===== src/rtl/tinyalu_param_if.sv =====
// Operation bus of the parametrised tiny ALU: request (start/A/B/op) from the host,
// status and result (busy/done/err/result) back from the unit.
interface tinyalu_param_if #(
    parameter int WIDTH = 8
);
    logic                 start;
    logic [WIDTH-1:0]     A;
    logic [WIDTH-1:0]     B;
    logic [2:0]           op;
    logic                 busy;
    logic                 done;
    logic                 err;
    logic [2*WIDTH-1:0]   result;

    modport master (
        output start, A, B, op,
        input  busy, done, err, result
    );

    modport slave (
        input  start, A, B, op,
        output busy, done, err, result
    );
endinterface


===== src/rtl/tinyalu_param.sv =====
// Single-issue start/done ALU: WIDTH-bit unsigned operands, 2*WIDTH-bit result,
// one-cycle ADD/AND/XOR/SUB/NOP/illegal and MUL_LAT-cycle multiply with back-to-back issue.
module tinyalu_param #(
    parameter int WIDTH   = 8,
    parameter int MUL_LAT = 3
) (
    input  logic           clk,
    input  logic           reset_n,
    tinyalu_param_if.slave bus
);
    localparam int RW    = 2 * WIDTH;
    localparam int CNT_W = (MUL_LAT > 2) ? $clog2(MUL_LAT - 1) : 1;
    // WAIT is entered on the accept edge, so it spans MUL_LAT-1 edges; the last one sees this count.
    localparam logic [CNT_W-1:0] CNT_LAST = CNT_W'((MUL_LAT > 1) ? MUL_LAT - 2 : 0);

    localparam logic [2:0] OP_NOP = 3'b000;
    localparam logic [2:0] OP_ADD = 3'b001;
    localparam logic [2:0] OP_AND = 3'b010;
    localparam logic [2:0] OP_XOR = 3'b011;
    localparam logic [2:0] OP_MUL = 3'b100;
    localparam logic [2:0] OP_SUB = 3'b101;

    typedef enum logic [1:0] {
        IDLE = 2'd0,
        WAIT = 2'd1,
        DONE = 2'd2
    } state_t;

    state_t           state_q;
    state_t           state_d;
    logic             accept;
    logic [CNT_W-1:0] cnt_q;
    logic [WIDTH-1:0] a_q;
    logic [WIDTH-1:0] b_q;
    logic [2:0]       op_q;

    function automatic logic [RW-1:0] alu(input logic [2:0] op,
                                          input logic [WIDTH-1:0] a,
                                          input logic [WIDTH-1:0] b);
        logic [RW-1:0] ax;
        logic [RW-1:0] bx;
        ax = RW'(a);
        bx = RW'(b);
        case (op)
            OP_ADD:  return ax + bx;
            OP_AND:  return ax & bx;
            OP_XOR:  return ax ^ bx;
            OP_MUL:  return ax * bx;
            OP_SUB:  return ax - bx;
            default: return '0;
        endcase
    endfunction

    // NOTE: every signal driven here gets a default first, so no latch can be inferred.
    always_comb begin
        state_d = state_q;
        accept  = 1'b0;
        case (state_q)
            IDLE, DONE: begin
                accept = bus.start;
                if (!bus.start)
                    state_d = IDLE;
                else if (bus.op == OP_MUL && MUL_LAT > 1)
                    state_d = WAIT;
                else
                    state_d = DONE;
            end
            WAIT: begin
                if (cnt_q == CNT_LAST)
                    state_d = DONE;
            end
            default: state_d = IDLE;
        endcase
    end

    // NOTE: sequential state uses non-blocking assignments so every flop samples pre-edge values.
    always_ff @(posedge clk or negedge reset_n) begin
        if (!reset_n)
            state_q <= IDLE;
        else
            state_q <= state_d;
    end

    // NOTE: the operand registers are reset as well, so the decoded outputs are never X.
    always_ff @(posedge clk or negedge reset_n) begin
        if (!reset_n) begin
            a_q   <= '0;
            b_q   <= '0;
            op_q  <= OP_NOP;
            cnt_q <= '0;
        end else if (accept) begin
            a_q   <= bus.A;
            b_q   <= bus.B;
            op_q  <= bus.op;
            cnt_q <= '0;
        end else if (state_q == WAIT) begin
            cnt_q <= cnt_q + 1'b1;
        end
    end

    // Outputs depend only on registered state and captured operands, never on live inputs.
    always_comb begin
        bus.busy   = (state_q == WAIT);
        bus.done   = (state_q == DONE);
        bus.err    = (state_q == DONE) && op_q[2] && op_q[1];
        bus.result = (state_q == DONE) ? alu(op_q, a_q, b_q) : '0;
    end
endmodule

===== src/flat_wrapper.sv =====
// flat-port wrapper written by rule: the top's interface ports become plain ports
module tinyalu_param_flat 
#(
    parameter int WIDTH   = 8,
    parameter int MUL_LAT = 3
)
  (clk, reset_n, bus_start, bus_A, bus_B, bus_op, bus_busy, bus_done, bus_err, bus_result);
  tinyalu_param_if #(.WIDTH(WIDTH)) bus_i ();
  input  logic clk;
  input  logic reset_n;
  input wire logic [$bits(bus_i.start)-1:0] bus_start;
  input wire logic [$bits(bus_i.A)-1:0] bus_A;
  input wire logic [$bits(bus_i.B)-1:0] bus_B;
  input wire logic [$bits(bus_i.op)-1:0] bus_op;
  output wire logic [$bits(bus_i.busy)-1:0] bus_busy;
  output wire logic [$bits(bus_i.done)-1:0] bus_done;
  output wire logic [$bits(bus_i.err)-1:0] bus_err;
  output wire logic [$bits(bus_i.result)-1:0] bus_result;
  assign bus_i.start = bus_start;
  assign bus_i.A = bus_A;
  assign bus_i.B = bus_B;
  assign bus_i.op = bus_op;
  assign bus_busy = bus_i.busy;
  assign bus_done = bus_i.done;
  assign bus_err = bus_i.err;
  assign bus_result = bus_i.result;
  tinyalu_param #(.WIDTH(WIDTH), .MUL_LAT(MUL_LAT)) u_core (.clk(clk), .reset_n(reset_n), .bus(bus_i));
endmodule

===== config.mk =====
export PLATFORM = asap7
export DESIGN_NAME = tinyalu_param_flat
export DESIGN_NICKNAME = d
export VERILOG_FILES = /design/src/rtl/tinyalu_param_if.sv /design/src/rtl/tinyalu_param.sv /design/src/flat_wrapper.sv
export SDC_FILE = /design/constraint.sdc
export NUM_CORES = 1
export LEC_CHECK = 0
export BUFFER_PORTS_ARGS = -buffer_cell BUFx2_ASAP7_75t_R
export CAP_MARGIN = 25
export CELL_PAD_IN_SITES_DETAIL_PLACEMENT = 0
export CELL_PAD_IN_SITES_GLOBAL_PLACEMENT = 1
export CORE_ASPECT_RATIO = 0.75
export CORE_MARGIN = 1.5
export CORE_UTILIZATION = 52
export CORNER = WC
export DETAILED_ROUTE_END_ITERATION = 7
export HOLD_SLACK_MARGIN = 3.0
export PLACE_DENSITY_LB_ADDON = 0.1
export SLEW_MARGIN = 20
export SYNTH_ARGS = -nofsm -noshare
export SYNTH_HDL_FRONTEND = slang
export SYNTH_SLANG_ARGS = --single-unit

===== constraint.sdc =====
# times in ps, capacitances in fF
create_clock -name clk -period 2170 [get_ports clk]
set_input_delay 434 -clock clk [delete_from_list [all_inputs] [get_ports clk]]
set_output_delay 434 -clock clk [all_outputs]
set_load 1 [all_outputs]

==> summary.txt, run 1 <==
Detailed routing
  • TritonRoute pass-1 iters: 4
  • Routed len/inst: around 2 um
  • Vias: 4208
  • DRC Markers: 0
  • Vias per cell: approximately 7.0
  • WL final: 1170 um
  • ANT nets after route: 0
  • Initial drt markers: 131

Finish
  • Final cell count without fillers: ~600
  • Share of cells above drive strength 1: a little over a third
  • Antenna diode count: 0
  • Most frequent cells in the layout: 81 x INVx1, 75 x NOR2x1, 45 x BUFx2
  • Commonest non-fill, non-tap cell in the layout: INVx1
  • NumNets Final: 603
  • # fillers: approximately 630
  • Area delta synth->final: 7.51%

Critical path
  • Worst EP arrival: roughly 1200 ps
  • Critical path class: register to output port
  • Setup crit end kind: output port
  • Crit path max fanout: 12
  • Worst-path cell chain: NOR2x1 -> XOR2x2 -> XNOR2x2 -> OR2x2 -> INVx1 -> FAx1 -> INVx1 -> FAx1 -> INVx1 -> FAx1 -> MAJx2 -> AO221x1 -> OA211x2 -> NOR2x1 -> OA211x2 -> MAJx2 -> AO221x1 -> AND2x2 -> BUFx2
  • CP top delay family: adder cells
  • Data required, critical path: 1736 ps
  • Critical path buffers and inverters: 4
  • CP peak stage delay: 175 ps
  • Critical Path Start Type: register
  • Highest-delay cell along the critical path: DFFASRHQNx1

GRT
  • GRT Total Usage: under 10%
  • Grt total ovfl: 0
  • Global-route wire length before repair: between 1500 and 2000 um
  • Vias in the first global route: roughly 3900
  • Largest net degree at the start of global routing: 23

STA
  • Fmax: 604 MHz
  • Final Hold Fails: 0
  • Final Max Tran Viols: 0
  • Slew @ Worst Pin: around 230 ps
  • # setup viols final: 0
  • Tcrit/Tclk final: between 70% and 80%
  • RSZ-0062 raised after global routing: false
  • Tmin final: 1656 ps
  • Slew headroom: between 20% and 30%
  • Fin worst setup slack: approximately 500 ps
  • Layout Skew: 4.91 ps
  • Final TNS setup: 0 ps

Floorplanning
  • Die X: around 15 um
  • IO Pins: 41
  • Die height: between 10 and 15 um
  • Core ar.: between 100 and 150 sq um
  • Die area: between 150 and 200 sq um
  • # rows: 33
  • Initial Utilization: between 50% and 60%

Power
  • Leakage: around 660 nW
  • Maximum VDD drop: about 0.47 mV
  • Pwr Total: roughly 110 uW
  • Power Density: approximately 1800 nW/um^2

Synth
  • Combinational family with the most area after synthesis: simple AND/OR/NAND/NOR gates
  • Simple-Gate Fraction of Synth Area: 24.3%
  • XOR/XNOR Fraction of Synth Area: approximately 15%
  • Distinct cells, synth: 32
  • Adder-Cell Fraction of Synth Area: about 18%
  • Number of synthesized register bits: 22
  • Yosys warnings: 1
  • Compound-Gate Fraction of Synth Area: between 15 and 20%
  • Cells after Synth: 500
  • Sequential share of the synthesized area: between 10% and 20%
  • Mean Syn Cell Area: ~0.12 sq um
  • Netlist Area Pre-Place: between 50 and 60 sq um

Clock tree
  • Post_cts resized: 0
  • H-Tree Depth: 1
  • CTS Buf Count: 3
  • Clock buffer depth: 2
  • CTS sink cnt: 22
  • CTS tree: done
  • Worst-skew pair later-pin latency: around 76 ps
  • Worst-path clk slew: between 30 and 40 ps
  • Root Driver: BUFx4
  • Hold bufs inserted after CTS: 0
  • Post CTS Setup Buffer Count: 0

Place
  • Pre-CTS setup slack: between 500 and 600 ps
  • Dpl hpwl: 959 um
  • Buffers on Ports: 40
  • GPL Wtd Cong: 0.541
  • # placed instances: between 500 and 600

Job
  • Max Cap Violations: 0

Hold path
  • Min-Delay Path Class: register to register

Run status
  • Status: finished clean
==> cells in the mapped netlist <==
| library cell | n | share of area, % |
|---|---|---|
| AO32x1 | 11 | 2.2 |
| TIEHIx1 | 1 | 0.075 |
| NOR2x1 | 75 | 11 |
| NAND2x1 | 13 | 2.0 |
| OR2x6 | 1 | 0.30 |
| BUFx3 | 1 | 0.15 |
| INVx1 | 81 | 6.1 |
| XNOR2x2 | 31 | 8.6 |
| DFFASRHQNx1 | 22 | 14 |
| AOI211x1 | 1 | 0.30 |
| AOI21x1 | 2 | 0.40 |
| OAI22x1 | 2 | 0.50 |
| AND2x2 | 25 | 3.8 |
| XNOR2x1 | 3 | 0.90 |
| OR3x1 | 5 | 0.75 |
| AO21x1 | 33 | 5.0 |
| OA211x2 | 14 | 2.8 |
| AO22x1 | 3 | 0.68 |
| AO222x2 | 3 | 0.90 |
| MAJx2 | 14 | 3.2 |
| AND3x1 | 12 | 1.8 |
| OR2x2 | 18 | 2.7 |
| XOR2x2 | 20 | 5.5 |
| FAx1 | 42 | 15 |
| AND4x1 | 1 | 0.18 |
| NAND3x1 | 1 | 0.28 |
| OR4x1 | 5 | 0.88 |
| OR5x1 | 2 | 0.40 |
| AO221x1 | 7 | 1.8 |
| OAI21x1 | 6 | 1.2 |
| OA21x2 | 12 | 2.1 |
| BUFx2 | 33 | 4.1 |
==> worst paths after layout <==
path	start	endpoint	slack, ps	cells after the start
max reg2reg	u_core.state_q[0]	u_core.a_q[1]	1786	5
min in group asynchronous	reset_n	u_core.state_q[0]	371	1
max	u_core.b_q[4]	bus_result[15]	514	19
min reg2reg	u_core.cnt_q	u_core.cnt_q	117	1
max in group asynchronous	reset_n	u_core.a_q[1]	1758	1
min	u_core.cnt_q	u_core.cnt_q	117	1
==> per-stage QoR <==
stage | cell area [sq um] | utilization, % | hold WS [ps]
floorplan | 58.9 | - | 110
global placement | 61.4 | 56.8 | 114
detailed placement | 61.8 | 57.1 | 118
CTS | 62.2 | 57.4 | 117
global route | 62.4 | 57.6 | 122
finish | 62.4 | 57.6 | 117
==> sequential cells by signal (all words and copies together) (netlist names) <==
register and cells:
u_core.cnt_q 1, u_core.op_q 3, u_core.a_q 8, u_core.b_q 8, u_core.state_q 2
==> cell families after synthesis <==
| group | after synthesis |
|---|---|
| and+or+nand+nor | 158 |
| other | 1 |
| DFF | 22 |
| adders and majority gates | 56 |
| AOI/OAI and AO/OA | 94 |
| xor gates and xnor gates | 54 |
| buffers and inverters | 115 |
==> power breakdown <==
part           internal (mW)  leakage, nW  switching [mW]
logic                 0.0472          599          0.0438
registers            0.00912         51.1         0.00537
clock network        0.00211         6.01         0.00298
==> routing by layer <==
layer	up-vias	global-route usage, %	part of all wire, %	routed length [um]
M5	0	0.950	1.7	20
M4	24	1.44	8.1	95
M6	0	0	0	0
M3	218	15.4	48	566
M7	-	0	0	0
M2	2409	19.0	42	491
M1	1557	-	-	-
==> cell type report <==
| type | instances | area [sq um] | share of cell area [%] |
|---|---|---|---|
| multi-input combinational | 362 | 43.6 | 69.9 |
| sequential | 22 | 8.34 | 13.4 |
| timing repair buffer | 47 | 3.63 | 5.82 |
| inverter | 81 | 3.54 | 5.68 |
| tap | 66 | 1.92 | 3.08 |
| tie | 22 | 0.962 | 1.54 |
| clock buffer | 3 | 0.306 | 0.491 |
| clock inverter | 1 | 0.0729 | 0.117 |
Power figures use the tool's default switching activity.
==> run 2, diff against run 1 <==
--- a/config.mk
+++ b/config.mk
@@ -11,7 +11,7 @@
 export CELL_PAD_IN_SITES_GLOBAL_PLACEMENT = 1
 export CORE_ASPECT_RATIO = 0.75
 export CORE_MARGIN = 1.5
-export CORE_UTILIZATION = 52
+export CORE_UTILIZATION = 48
 export CORNER = WC
 export DETAILED_ROUTE_END_ITERATION = 7
 export HOLD_SLACK_MARGIN = 3.0
==> constraint.sdc (replaced) <==
# times in ps, capacitances in fF
create_clock -name clk -period 1720 [get_ports clk]
set_input_delay 344 -clock clk [delete_from_list [all_inputs] [get_ports clk]]
set_output_delay 344 -clock clk [all_outputs]
set_load 1 [all_outputs]
==> summary.txt, run 2 (same netlist as run 1, synthesis figures left out) <==
Critical path
  • Worst R2R Start: u_core.state_q[0]
  • Critical path buffers and inverters: 4 (unchanged)
  • Highest-delay cell along the critical path: DFFASRHQNx1
  • Capture point of the worst reg-to-reg path: u_core.a_q[2]
  • Crit path max fanout: 14 (+2)
  • CP peak stage delay: 183 ps (+8 ps)
  • CP top delay family: adder cells
  • Setup crit end kind: output port
  • Worst-path cell chain: NOR2x1 -> XOR2x2 -> XNOR2x2 -> OR2x2 -> INVx1 -> FAx1 -> INVx1 -> FAx1 -> INVx1 -> FAx1 -> MAJx2 -> AO221x1 -> OA211x2 -> NOR2x1 -> OA211x2 -> MAJx2 -> AO221x1 -> AND2x2 -> BUFx2
  • R2r worst-path depth: 4 (-1)
  • Data required, critical path: 1376 ps (-360 ps)
  • FF-to-FF setup slack: 1386 ps (-400 ps)
  • Critical Path Start Type: register
  • Critical path class: register to output port
  • Worst EP arrival: 1228 ps (+6 ps)

STA
  • Final Max Tran Viols: 0 (unchanged)
  • RSZ-0062 raised after global routing: false
  • Tcrit/Tclk final: between 90% and 100%
  • Tmin final: approximately 1600 ps
  • Slew @ Worst Pin: 233 ps (-0.784 ps)
  • # setup viols final: 0 (unchanged)
  • Slew headroom: 27.1% (+0.25 points)
  • Fin worst setup slack: 148 ps (-366 ps)
  • Fmax: approximately 640 MHz
  • Layout Skew: 5.98 ps (+1.07 ps)
  • Final Hold Fails: 0 (unchanged)
  • Final TNS setup: 0 ps (unchanged)
  • Hold_ws: 115 ps (-1.95 ps)

Power
  • Pwr Total: 138 uW (+25%)
  • Power Density: 2220 nW/um^2 (+24%)
  • Leakage: 658 nW (+0.23%)
  • Maximum VDD drop: 0.634 mV (+35%)

Run status
  • Status: finished clean

Clock tree
  • Worst-skew pair later-pin latency: 77 ps (about the same)
  • H-Tree Depth: 1 (unchanged)
  • Hold bufs inserted after CTS: 0 (unchanged)
  • CTS Buf Count: 3 (unchanged)
  • CTS sink cnt: 22 (unchanged)
  • Post_cts resized: 0 (unchanged)
  • Worst-path clk slew: 40 ps (about the same)
  • Root Driver: BUFx4
  • CTS tree: done
  • Post CTS Setup Buffer Count: 0 (unchanged)
  • Clock buffer depth: 2 (unchanged)

Floorplanning
  • Die height: 12.5 um (+3.1%)
  • Initial Utilization: 50.0% (-3.6 points)
  • Core ar.: 116 sq um (+7.2%)
  • Die area: 197 sq um (+6.5%)
  • Die X: 15.7 um (+3.3%)
  • # rows: 34 (+3.0%)
  • IO Pins: 41 (unchanged)

Hold path
  • Hold Startpoint: u_core.cnt_q
  • Hold path depth: 1 (unchanged)
  • Min-Delay Endpoint: u_core.state_q[0]
  • Min-Delay Path Class: register to register

Finish
  • Commonest non-fill, non-tap cell in the layout: INVx1
  • Antenna diode count: 0 (unchanged)
  • Largest regs: u_core.a_q x8, u_core.b_q x8, u_core.op_q x3
  • NumNets Final: 603 (unchanged)
  • Most frequent cells in the layout: 81 x INVx1, 75 x NOR2x1, 45 x BUFx2
  • # fillers: 654 (+4.5%)
  • Final Util: 53.9% (-3.7 points)
  • Area delta synth->final: 7.71%
  • Share of cells above drive strength 1: 35.1% (unchanged)

Detailed routing
  • Initial drt markers: 97 (-26%)
  • Vias per cell: 6.85 (-1.6%)
  • DR WL M3: 569 um (+0.53%)
  • TritonRoute pass-1 iters: 4 (unchanged)
  • ANT nets after route: 0 (unchanged)
  • DRC Markers: 0 (unchanged)
  • Vias: 4154 (-1.3%)
  • M4 Wirelength: 103 um (+8.4%)
  • Routed len/inst: 1.95 um (+0.35%)
  • Top routing layer in use: M5
  • M2 wire length: 488 um (-0.61%)
  • WL final: 1180 um (+0.68%)

Job
  • Max Cap Violations: 0 (unchanged)

GRT
  • Vias in the first global route: 4027 (+4.4%)
  • Largest net degree at the start of global routing: 23 (unchanged)
  • Global-route wire length before repair: 1950 um (+3.3%)
  • Grt total ovfl: 0 (unchanged)
  • GRT Total Usage: 7.56% (-0.072 points)

Place
  • GPL Wtd Cong: 0.560 (+3.6%)
  • Buffers on Ports: 40 (unchanged)
  • Dpl hpwl: 950 um (-0.94%)
  • Pre-CTS setup slack: 238 ps (-358 ps)
==> run 2: cell types whose count changed in the layout (fill, tap and decap cells not counted) <==
| cell | delta |
|---|---|
| BUFx10 | +1 |
| BUFx6f | -1 |
==> run 2: stage by stage <==
| step | std cells | instance area [sq um] |
|---|---|---|
| 6_report | 606 | 62.5 |
| 5_1_grt | 606 | 62.5 |
| 4_1_cts | 604 | 62.4 |
| 3_5_place_dp | 600 | 62.0 |
| 3_3_place_gp | 598 | 61.6 |
| 2_1_floorplan | 521 | 58.9 |
==> run 2: cell type report <==
class / count / area, sq um / share of cell area [%]
Multi-Input combinational cell: 362 / 43.6 / 69.8
Timing Repair Buffer: 47 / 3.69 / 5.90
Inverter: 81 / 3.54 / 5.67
Sequential cell: 22 / 8.34 / 13.3
Tie cell: 22 / 0.962 / 1.54
Clock inverter: 1 / 0.0729 / 0.117
Clock buffer: 3 / 0.306 / 0.490
Tap cell: 68 / 1.98 / 3.17
==> run 2: report_power, final <==
part / total, mW / internal [mW] / switching (mW)
combinational: 0.113 / 0.0590 / 0.0538
clock: 0.00646 / 0.00267 / 0.00378
sequential: 0.0186 / 0.0115 / 0.00704
total: 0.138 / 0.0732 / 0.0646
==> run 2: how the worst max path moves through the flow <==
stage                       start              to  cells past startpoint
detailed placement  u_core.a_q[1]  bus_result[15]                     19
global route        u_core.b_q[6]  bus_result[15]                     17
global placement    u_core.a_q[1]  bus_result[15]                     19
floorplan           u_core.a_q[1]  bus_result[15]                     19
CTS                 u_core.a_q[1]  bus_result[15]                     19
finish              u_core.a_q[1]  bus_result[15]                     19
==> run 2: worst reg2reg max path, stage delays in order (launching register included) <==
cell and delay [ps]:
DFFASRHQNx1 125, AND2x2 75, BUFx10 56, NOR2x1 21
AO21x1 30
==> run 2: metal layers <==
metal	up-vias	global-route usage, %
M1	1558	-
M2	2348	19.0
M3	228	15.2
M4	20	1.26
M5	0	0.944
M6	0	0
M7	-	0
